[src/rtl/lif_pkg.sv]
// rtl/lif_pkg.sv - shared parameters and FSM state encodings for the LIF config driver
package lif_pkg;

    localparam int CFG_BITS   = 8;
    localparam int STIM_LEN_W = 4;

    localparam logic [1:0] ST_IDLE   = 2'd0;
    localparam logic [1:0] ST_SHIFT  = 2'd1;
    localparam logic [1:0] ST_SETTLE = 2'd2;
    localparam logic [1:0] ST_STIM   = 2'd3;

endpackage

[src/rtl/lif_piso.sv]
// rtl/lif_piso.sv - parallel-in serial-out register, MSB first, zero-filling on shift
module lif_piso
    import lif_pkg::*;
#(
    parameter int W = CFG_BITS
) (
    input  logic         clk,
    input  logic         rst,
    input  logic         load,
    input  logic         shift,
    input  logic [W-1:0] d,
    output logic         sout
);

    logic [W-1:0] q;

    // Zero fill means the serial output drops to 0 once every bit has left.
    always_ff @(posedge clk) begin
        if (rst) begin
            q <= '0;
        end else if (load) begin
            q <= d;
        end else if (shift) begin
            q <= {q[W-2:0], 1'b0};
        end
    end

    assign sout = q[W-1];

endmodule

[src/rtl/lif_cfg_driver.sv]
// rtl/lif_cfg_driver.sv - serializes LIF parameter words and generates syn pulses
module lif_cfg_driver
    import lif_pkg::*;
(
    input  logic                  clk,
    input  logic                  rst,
    input  logic                  cfg_valid,
    output logic                  cfg_ready,
    input  logic [CFG_BITS-1:0]   cfg_expd,
    input  logic [CFG_BITS-1:0]   cfg_w,
    input  logic [CFG_BITS-1:0]   cfg_t,
    input  logic                  stim_valid,
    output logic                  stim_ready,
    input  logic [STIM_LEN_W-1:0] stim_len,
    output logic                  set_vars,
    output logic                  expd,
    output logic                  w,
    output logic                  t,
    output logic                  syn,
    output logic                  busy
);

    localparam int CNT_W = $clog2(CFG_BITS);

    logic [1:0]            state;
    logic [CNT_W-1:0]      cnt;
    logic [STIM_LEN_W-1:0] rem;
    logic                  cfg_fire;
    logic                  stim_fire;
    logic                  shifting;

    assign cfg_ready  = (state == ST_IDLE) && !rst;
    assign stim_ready = (state == ST_IDLE) && !rst && !cfg_valid;
    assign cfg_fire   = cfg_valid && cfg_ready;
    assign stim_fire  = stim_valid && stim_ready;
    assign shifting   = (state == ST_SHIFT);

    always_ff @(posedge clk) begin
        if (rst) begin
            state    <= ST_IDLE;
            cnt      <= '0;
            rem      <= '0;
            set_vars <= 1'b0;
            syn      <= 1'b0;
            busy     <= 1'b0;
        end else begin
            case (state)
                ST_IDLE: begin
                    if (cfg_fire) begin
                        state    <= ST_SHIFT;
                        cnt      <= '0;
                        set_vars <= 1'b1;
                        busy     <= 1'b1;
                    end else if (stim_fire && stim_len != '0) begin
                        state <= ST_STIM;
                        rem   <= stim_len - STIM_LEN_W'(1);
                        syn   <= 1'b1;
                        busy  <= 1'b1;
                    end
                end
                ST_SHIFT: begin
                    cnt <= cnt + CNT_W'(1);
                    if (cnt == CNT_W'(CFG_BITS - 1)) begin
                        state    <= ST_SETTLE;
                        set_vars <= 1'b0;
                    end
                end
                ST_SETTLE: begin
                    state <= ST_IDLE;
                    busy  <= 1'b0;
                end
                ST_STIM: begin
                    if (rem != '0) begin
                        rem <= rem - STIM_LEN_W'(1);
                    end else begin
                        state <= ST_IDLE;
                        syn   <= 1'b0;
                        busy  <= 1'b0;
                    end
                end
                default: begin
                    state <= ST_IDLE;
                    busy  <= 1'b0;
                end
            endcase
        end
    end

    lif_piso #(.W(CFG_BITS)) u_piso_expd (
        .clk(clk), .rst(rst), .load(cfg_fire), .shift(shifting), .d(cfg_expd), .sout(expd)
    );

    lif_piso #(.W(CFG_BITS)) u_piso_w (
        .clk(clk), .rst(rst), .load(cfg_fire), .shift(shifting), .d(cfg_w), .sout(w)
    );

    lif_piso #(.W(CFG_BITS)) u_piso_t (
        .clk(clk), .rst(rst), .load(cfg_fire), .shift(shifting), .d(cfg_t), .sout(t)
    );

endmodule
[config.mk]
export PLATFORM = asap7
export DESIGN_NAME = lif_cfg_driver
export DESIGN_NICKNAME = d
export VERILOG_FILES = /design/src/rtl/lif_pkg.sv /design/src/rtl/lif_piso.sv /design/src/rtl/lif_cfg_driver.sv
export SDC_FILE = /design/constraint.sdc
export NUM_CORES = 1
export LEC_CHECK = 0
export BUFFER_PORTS_ARGS = -buffer_cell BUFx2_ASAP7_75t_R
export CAP_MARGIN = 0
export CORE_AREA = 0.5 0.5 8.9 7
export CORNER = WC
export CTS_BUF_LIST = BUFx4_ASAP7_75t_R
export CTS_CLUSTER_SIZE = 8
export DETAILED_ROUTE_END_ITERATION = 12
export DIE_AREA = 0 0 9.4 7.5
export PLACE_DENSITY = 0.78
export SYNTH_ARGS = -nofsm -noshare
export SYNTH_HDL_FRONTEND = slang
export SYNTH_SLANG_ARGS = --single-unit
[constraint.sdc]
# times in ps, capacitances in fF
create_clock -name clk -period 940 [get_ports clk]
set_clock_uncertainty 15 [all_clocks]
set_input_delay 188 -clock clk [delete_from_list [all_inputs] [get_ports clk]]
set_output_delay 188 -clock clk [all_outputs]
set_load 10 [all_outputs]
==> flow_summary_export.csv, run 1 <==
group,metric,value,unit
worst_hold_path,holdCritStartpoint,"set_vars",
place,dpl_cell_area,29.9,um^2
layout,final_area,30.7,um^2
setup_path,r2r-start,"state[1]",
yosys,yosysSeqAreaShare,0.377,
yosys,synth_nets,257,
yosys,synth_area_leader_cell,"DFFHQNx1",
worst_hold_path,min_delay_path_depth,2,
clocking,cts.hold.buffers_added,0,
setup_path,r2r_end,"u_piso_t.q[2]",
layout,multiInputGateArea,13.6,um^2
layout,area_delta_synth_final,10.3,%
yosys,synth_top_cell_area_share,0.377,
routing,via_per_inst,6.70,
clocking,cts.reportedPaths.clkPinSlew,32,ps
global_routing,grt_pass1_vias,1837,
layout,nFillCells,299,
timing,worst_slew_pin_slew,252,ps
power,internal_power,84.2,uW
timing,drv_slew,0,
routing,drt_wl_total,470,um
clocking,postCtsSetupBuffers,0,
power,clkPwrFrac,0.148,
floorplanning,core,51.6,um^2
floorplanning,die_w,9.40,um
place,gp_congestion,0.501,
layout,seq_area,10.5,um^2
timing,fmax,1520,MHz
global_routing,grt_pass1_wl,756,um
routing,ant_nets,0,
clocking,cts_resized,0,
place,numPortBuffers,39,
floorplanning,dieArea,70.5,um^2
setup_path,worstPathRequired,737,ps
layout,antenna_cells,0,
routing,drc,0,
clocking,cts_made_buffers,5,
yosys,synthArstFlopShare,0,
job,maxCapViolCount,0,
global_routing,grt.total_usage,0.0840,
worst_hold_path,hp-class,"register to register",
setup_path,cp_max_fo,32,
yosys,netlist_area,27.8,um^2
setup_path,cp-end-kind,"output pin",
setup_path,ff2ff_setup_slack,355,ps
layout,nets,281,
timing,tns,0,ps
yosys,synth-seq-cells,36,
timing,max_slew_margin,0.213,
yosys,netlist_instances,225,
timing,period_needed,658,ps
routing,first_iter_violations,49,
power,power_leakage,0.364,uW
clocking,clkSinkCount,36,
yosys,ys_types,30,
worst_hold_path,hold_end,"set_vars",
timing,finalCritPeriodShare,0.700,
floorplanning,ios,40,
clocking,cts_root_buf,"BUFx4",
yosys,synth.area.top_cells,"DFFHQNx1 (38%), AO32x1 (9.6%), OA21x2 (7.7%)",
timing,rsz0062_at_grt,"no",
power,p_comb_frac,0.436,
setup_path,start_kind,"input pin",
yosys,syn_avg_cell_area,0.124,um^2
setup_path,critPathArrivalTime,455,ps
setup_path,crit_type,"input pin to output pin",
place,dp_hpwl,329,um
global_routing,grt_max_degree,33,
setup_path,rr_worst_depth,5,
global_routing,grt.overflow.total,0,
yosys,ys_warn_count,1,
outcome,status,"completed",
yosys,ys.flop_type,"DFFHQNx1",
floorplanning,die-height,7.50,um
power,pwr-share-seq,0.416,
routing,wl_per_cell,1.59,um
clocking,clk-insertion-delay-late,79,ps
floorplanning,start_util,0.539,
power,peakVddDrop,1.88,mV
floorplanning,core.rowCount,23,
timing,hold_violations,0,
power,swShare,0.405,
clocking,cts.htree.levels,2,
clocking,cts_buffer_depth,2,
power,net-switching-power,57.5,uW
routing,first_pass_iters,3,
routing,vias,1984,
timing,setup-violations-final,0,
power,powerDensity,4630,nW/um^2
layout,drive_above_1_share,0.352,
clocking,cts_tree,"built",
-- critical path: stages --
cell and delay (ps):
BUFx2 47, INVx2 87, AND2x2 64, BUFx2 64
-- power by group through the flow --
stage	sequential (uW)	combinational [uW]	clock [uW]
6_report	59.1	61.9	21.0
5_1_grt	59.6	64.4	22.5
4_1_cts	59.1	61.8	21.3
3_5_place_dp	60.4	61.5	0
3_3_place_gp	60.6	61.1	0
2_1_floorplan	57.8	64.9	0
-- per-layer routing --
layer | routed length, um | track usage | vias up
M7 | 0 | 0 | -
M6 | 0 | 0 | 0
M5 | 16 | 0.0334 | 0
M4 | 37 | 0.0294 | 35
M3 | 197 | 0.139 | 112
M2 | 218 | 0.215 | 1023
M1 | - | - | 814
-- Yosys cell counts, types with 3 or more instances --
| cell type | count |
|---|---|
| AND3x1 | 5 |
| OR4x1 | 5 |
| AND2x2 | 4 |
| NAND2x1 | 10 |
| INVx1 | 37 |
| DFFHQNx1 | 36 |
| OA21x2 | 21 |
| BUFx3 | 4 |
| BUFx6f | 5 |
| OR3x1 | 6 |
| NOR2x1 | 19 |
| OR2x2 | 4 |
| AO32x1 | 23 |
| OA211x2 | 3 |
| OAI22x1 | 4 |
| AO21x1 | 9 |
| BUFx2 | 12 |
-- through the flow --
step / util / total power (uW) / setup slack (ps) / instances / hold slack, ps
3_5_place_dp: 0.580 / 122 / 249 / 288 / 87.1
5_1_grt: 0.594 / 147 / 269 / 296 / 90.2
4_1_cts: 0.594 / 142 / 281 / 296 / 87.6
6_report: 0.594 / 142 / 282 / 296 / 87.5
3_3_place_gp: 0.580 / 122 / 252 / 288 / 87.1
2_1_floorplan: - / 123 / 404 / 225 / 82.5
-- logic make-up after synthesis --
| kind of cell | share of synthesized area |
|---|---|
| AO/OA/AOI/OAI | 0.274 |
| XOR/XNOR | 0.0115 |
| buffers and inverters | 0.135 |
| flip-flops | 0.377 |
| AND/OR/NAND/NOR | 0.203 |
-- worst max-delay path by stage --
stage | slack [ps] | cells past startpoint | to | start
2_1_floorplan | 404 | 3 | stim_ready | rst
4_1_cts | 281 | 4 | cfg_ready | rst
5_1_grt | 269 | 4 | cfg_ready | rst
3_5_place_dp | 249 | 6 | u_piso_w.q[2] | rst
6_report | 282 | 4 | cfg_ready | rst
3_3_place_gp | 252 | 6 | u_piso_t.q[1] | rst
-- cell type report --
| class | instances | area share |
|---|---|---|
| multi-input cells | 129 | 0.442 |
| flip-flops and latches | 36 | 0.342 |
| repair buffers | 39 | 0.0927 |
| inverters | 38 | 0.0547 |
| well taps | 46 | 0.0437 |
| clock buffers | 6 | 0.0200 |
| clock inverters | 2 | 0.00428 |
-- flip-flops by register name, indices dropped and copies added, names as in the netlist --
register / count
state: 2
set_vars: 1
rem: 4
u_piso_t.q: 8
syn: 1
busy: 1
u_piso_expd.q: 8
cnt: 3
u_piso_w.q: 8
-- cells in the final DEF, fill, tap and decap left out --
| master | Yosys | final |
|---|---|---|
| AO32x1 | 23 | 23 |
| AND3x1 | 5 | 5 |
| OAI21x1 | 2 | 2 |
| AO21x1 | 9 | 9 |
| NOR2x2 | 2 | 2 |
| AOI21x1 | 2 | 2 |
| DFFHQNx1 | 36 | 36 |
| INVx2 | 1 | 2 |
| AND2x2 | 4 | 4 |
| AND2x4 | 1 | 1 |
| BUFx4 | 0 | 6 |
| OR3x1 | 6 | 6 |
| OR2x2 | 4 | 4 |
| NOR2x1 | 19 | 19 |
| AND5x2 | 1 | 1 |
| OA21x2 | 21 | 21 |
| AND4x1 | 1 | 1 |
| OR4x1 | 5 | 5 |
| AO21x2 | 1 | 1 |
| XNOR2x2 | 2 | 2 |
| NAND2x1 | 10 | 10 |
| AND3x2 | 1 | 1 |
| OAI22x1 | 4 | 4 |
| INVx3 | 0 | 1 |
| INVx1 | 37 | 37 |
| AO221x1 | 1 | 1 |
| BUFx2 | 12 | 39 |
| AOI211x1 | 2 | 2 |
| OA211x2 | 3 | 3 |
(Power assumes the default switching activity.)
==> run 2, diff against run 1 <==
CORE_AREA = 0.5 0.5 9.1 7.2   (was 0.5 0.5 8.9 7)
DIE_AREA = 0 0 9.6 7.7   (was 0 0 9.4 7.5)
clock period = 583 ps   (was 940 ps; I/O delays follow)
==> run 2 against run 1 <==
Cell area grew 1.2%; combinational power increased by 68%; hold slack worse by 34 ps; flip-flop and latch count unchanged; sequential power is 57% higher; clock-buffer cell count down 1; utilization shrank 3.3 points; register-to-register slack got worse by 210 ps; critical path depth shrank 1; setup slack got worse by 190 ps; critical path type is now register to output pin.
==> flow_summary_export.csv, run 2 (synthesized netlist as in run 1, its figures left out) <==
group,metric,value,unit
global_routing,grt.overflow.total,0,
timing,worst_slew_pin_slew,194,ps
place,pre_cts_slack,71.3,ps
setup_path,start_kind,"register",
layout,mostFrequentLayoutCells,"BUFx2 (44), INVx1 (37), DFFHQNx1 (36)",
clocking,cts_made_buffers,5,
power,power_leakage,0.369,uW
outcome,status,"completed",
layout,area_delta_synth_final,11.6,%
place,dp_hpwl,346,um
timing,hold_violations,0,
global_routing,grt_use_m4,0.0257,
routing,vias,2035,
timing,worst_slack,91.9,ps
timing,period_needed,491,ps
setup_path,critPathArrivalTime,360,ps
global_routing,busiest_layer,"M2",
timing,fmax,2040,MHz
clocking,cts.hold.buffers_added,0,
global_routing,grt.total_usage,0.0855,
worst_hold_path,hp-class,"input pin to register",
layout,nets,286,
clocking,postCtsSetupBuffers,0,
floorplanning,die_w,9.60,um
global_routing,grt_pass1_wl,792,um
place,gp_congestion,0.504,
setup_path,startpoint,"state[1]",
layout,final_util,0.561,
power,peakVddDrop,2.52,mV
timing,tns,0,ps
clocking,cts_resized,0,
layout,nFillCells,312,
timing,finalCritPeriodShare,0.842,
global_routing,grt_max_degree,25,
global_routing,grt_pass1_vias,1875,
layout,reg_top3,"u_piso_expd.q (8), u_piso_t.q (8), u_piso_w.q (8)",
global_routing,gr-usage-m3,0.139,
routing,first_pass_iters,3,
job,maxCapViolCount,0,
place,place_inst,295,
routing,drc,0,
layout,drive_above_1_share,0.365,
layout,antenna_cells,0,
timing,max_slew_margin,0.395,
floorplanning,die-height,7.70,um
clocking,cts_tree,"built",
worst_hold_path,holdCritStartpoint,"cfg_w[0]",
clocking,clk-insertion-delay-late,80,ps
layout,finalNonFillerCells,303,
setup_path,worstPathRequired,451,ps
global_routing,gr-usage-m2,0.227,
routing,via_per_inst,6.72,
routing,drt_wl_total,484,um
setup_path,r2r-start,"state[1]",
floorplanning,core,55.3,um^2
clocking,cts_buffer_depth,2,
floorplanning,ios,40,
floorplanning,start_util,0.503,
clocking,cts.reportedPaths.clkPinSlew,33,ps
setup_path,slowest_stage,"DFFHQNx1",
place,numPortBuffers,39,
floorplanning,core.rowCount,24,
timing,rsz0062_at_grt,"no",
timing,drv_slew,0,
power,powerDensity,7370,nW/um^2
setup_path,cp_cell_sequence,"AND2x4 -> AND2x2 -> BUFx2",
setup_path,cp-end-kind,"output pin",
setup_path,cp_max_fo,8,
floorplanning,dieArea,73.9,um^2
routing,ant_nets,0,
layout,final_common_cell,"BUFx2",
timing,setup-violations-final,0,
setup_path,crit_type,"register to output pin",
clocking,cts_root_buf,"BUFx4",
clocking,cts.htree.levels,2,
clocking,clkSinkCount,36,
routing,wl_per_cell,1.60,um
routing,first_iter_violations,60,
setup_path,slowest_delay,126,ps
-- run 2: area by class of cell --
type	count	area (um^2)	area share
clock inverter	3	0.175	0.00564
sequential	36	10.5	0.338
clock buffer	5	0.510	0.0164
timing repair buffer	44	3.21	0.103
inverter	38	1.68	0.0540
tap	48	1.40	0.0451
multi-input combinational	129	13.6	0.437
-- run 2: routing by layer --
metal / share of wire / routed length (um)
M2: 0.45 / 220
M3: 0.43 / 210
M4: 0.072 / 35
M5: 0.035 / 17
M6: 0 / 0
M7: 0 / 0
-- run 2: worst max-delay path: cells and delay by family (launching register included) --
kind | cells | cell delay (ps)
buf+inv | 1 | 64
simple gates | 2 | 89
flops | 1 | 126
-- run 2: power by group --
| part | switching, uW | total (uW) | internal [uW] |
|---|---|---|---|
| registers | 12.2 | 92.7 | 80.3 |
| clock network | 18.9 | 32.1 | 13.2 |
| logic | 62.5 | 104 | 41.2 |
-- run 2: worst paths after layout --
kind	endpoint	slack, ps	cells after the start
max	cfg_ready	92	3
min	u_piso_w.q[0]	54	2
max reg2reg	u_piso_expd.q[3]	143	5
min reg2reg	syn	88	2
-- run 2: through the flow --
stage	cell area [um^2]	hold slack (ps)	power, uW
finish	31.0	53.5	229
global route	31.0	50.0	236
CTS	31.0	52.7	229
detailed placement	30.4	86.4	199
global placement	30.4	85.8	198
floorplan	27.8	82.5	198
==> run 3, diff against run 2 <==
clock period = 420 ps   (was 583 ps; I/O delays follow)
==> run 3 against run 2 <==
Sequential share of layout area shrank 1.2 points; first-iteration DRC count down 1.7%; die area stayed put; combinational power increased by 57%; cell count increased by 3.3%; critical endpoint is now state[1]; cell area grew 3.6%; largest cell class unchanged; highest routed layer unchanged; global-route usage shrank 0.12 points; critical path depth is 4 higher.
==> flow_summary_export.csv, run 3 (synthesized netlist as in run 1, its figures left out) <==
group,metric,value,unit
setup_path,r2r_end,"state[1]",
setup_path,ff2ff_setup_slack,11,ps
setup_path,worstPathRequired,467,ps
layout,mostFrequentLayoutCells,"BUFx2 (48), INVx1 (37), DFFHQNx1 (36)",
clocking,cts.hold.buffers_added,0,
setup_path,start_kind,"register",
timing,worst_slew_pin_slew,125,ps
worst_hold_path,hp-class,"input pin to register",
worst_hold_path,min_delay_path_depth,2,
global_routing,grt_pass1_wl,789,um
setup_path,critPathArrivalTime,456,ps
layout,nets,296,
layout,reg_top3,"u_piso_expd.q (8), u_piso_t.q (8), u_piso_w.q (8)",
clocking,clk-insertion-delay-late,79,ps
place,numPortBuffers,39,
layout,final_util,0.581,
routing,via_per_inst,6.50,
clocking,cts_buffer_depth,2,
global_routing,grt_pass1_vias,1920,
clocking,cts_made_buffers,5,
layout,area_delta_synth_final,15.6,%
floorplanning,die-height,7.70,um
layout,antenna_cells,0,
setup_path,cp-end-kind,"register",
place,dp_hpwl,358,um
routing,drt_wl_total,480,um
floorplanning,core.rowCount,24,
layout,multiInputGateArea,13.6,um^2
clocking,cts.reportedPaths.clkPinSlew,31,ps
global_routing,grt_max_degree,24,
timing,hold_violations,0,
place,pre_cts_slack,17.3,ps
routing,ant_nets,0,
floorplanning,core,55.3,um^2
floorplanning,dieArea,73.9,um^2
power,power_leakage,0.392,uW
worst_hold_path,holdCritStartpoint,"rst",
timing,finalCritPeriodShare,0.974,
routing,first_pass_iters,2,
timing,drv_slew,0,
routing,first_iter_violations,59,
global_routing,grt.total_usage,0.0843,
layout,seq_area,10.5,um^2
timing,period_needed,409,ps
power,powerDensity,10500,nW/um^2
floorplanning,die_w,9.60,um
floorplanning,ios,40,
clocking,cts_tree,"built",
layout,nFillCells,325,
job,maxCapViolCount,0,
layout,drive_above_1_share,0.389,
timing,worst_slack,10.9,ps
clocking,cts.htree.levels,2,
setup_path,r2r-start,"state[1]",
routing,wl_per_cell,1.53,um
timing,fmax,2440,MHz
timing,whs,18.1,ps
setup_path,crit_type,"register to register",
timing,tns,0,ps
place,gp_congestion,0.496,
timing,setup-violations-final,0,
global_routing,grt.overflow.total,0,
setup_path,rr_worst_depth,7,
routing,vias,2035,
worst_hold_path,hold_end,"rem[1]",
power,peakVddDrop,3.20,mV
clocking,clkSinkCount,36,
outcome,status,"completed",
timing,max_slew_margin,0.610,
layout,final_common_cell,"BUFx2",
routing,drc,0,
setup_path,cp_max_fo,13,
clocking,cts_root_buf,"BUFx4",
floorplanning,start_util,0.503,
run 3: changes by cell type in the layout (fill, tap and decap cells not counted), sizes merged:
cell	before	now
BUF	49	61
INV	41	39
run 3: power breakdown:
| part | switching (uW) | internal [uW] | total (uW) | leakage [uW] |
|---|---|---|---|---|
| clock network | 24.5 | 23.9 | 48.4 | 0.0123 |
| registers | 13.8 | 112 | 126 | 0.0952 |
| logic | 93.1 | 69.2 | 163 | 0.285 |
| total | 131 | 205 | 337 | 0.392 |
run 3: layer usage:
metal,GRT usage,up-vias,wire length [um]
M3,0.147,113,210
M7,0,-,0
M2,0.214,1049,207
M6,0,0,0
M1,-,845,-
M5,0.0250,0,14
M4,0.0257,28,48
run 3: through the flow:
stage	total power (uW)	cell area (um^2)	std cells
6_report	337	32.1	313
2_1_floorplan	274	27.8	225
3_5_place_dp	283	30.9	302
3_3_place_gp	282	30.9	302
5_1_grt	348	32.1	313
4_1_cts	333	31.9	313
run 3: repair_timing:
item,CTS,global route
gates cloned,0,0
setup buffers,3,0
endpoints found under the setup margin,2,10
gates resized for setup,2,7
pin swaps,0,2
run 3: area by class of cell:
cell class,count,area share
multi-input cells,129,0.422
flip-flops and latches,36,0.327
repair buffers,54,0.132
inverters,38,0.0522
well taps,48,0.0435
clock buffers,7,0.0222
clock inverters,1,0.00181
run 3: how the worst max path moves through the flow:
stage | startpoint | depth (start not counted) | slack, ps | to
after global placement | state[1] | 6 | 23 | cnt[0]
after floorplan | state[0] | 7 | 23 | state[0]
after global routing | state[1] | 7 | -0.004 | state[1]
after detailed placement | state[1] | 6 | 17 | cnt[0]
final | state[1] | 7 | 11 | state[1]
after CTS | state[1] | 7 | 4 | cnt[0]
run 3: critical path, cell delays in order (launching register included):
cell and delay, ps:
DFFHQNx1 101, BUFx2 44, BUFx3 41, AND2x2 40, BUFx2 43, NAND2x1 34
AND3x1 41, OA21x2 32
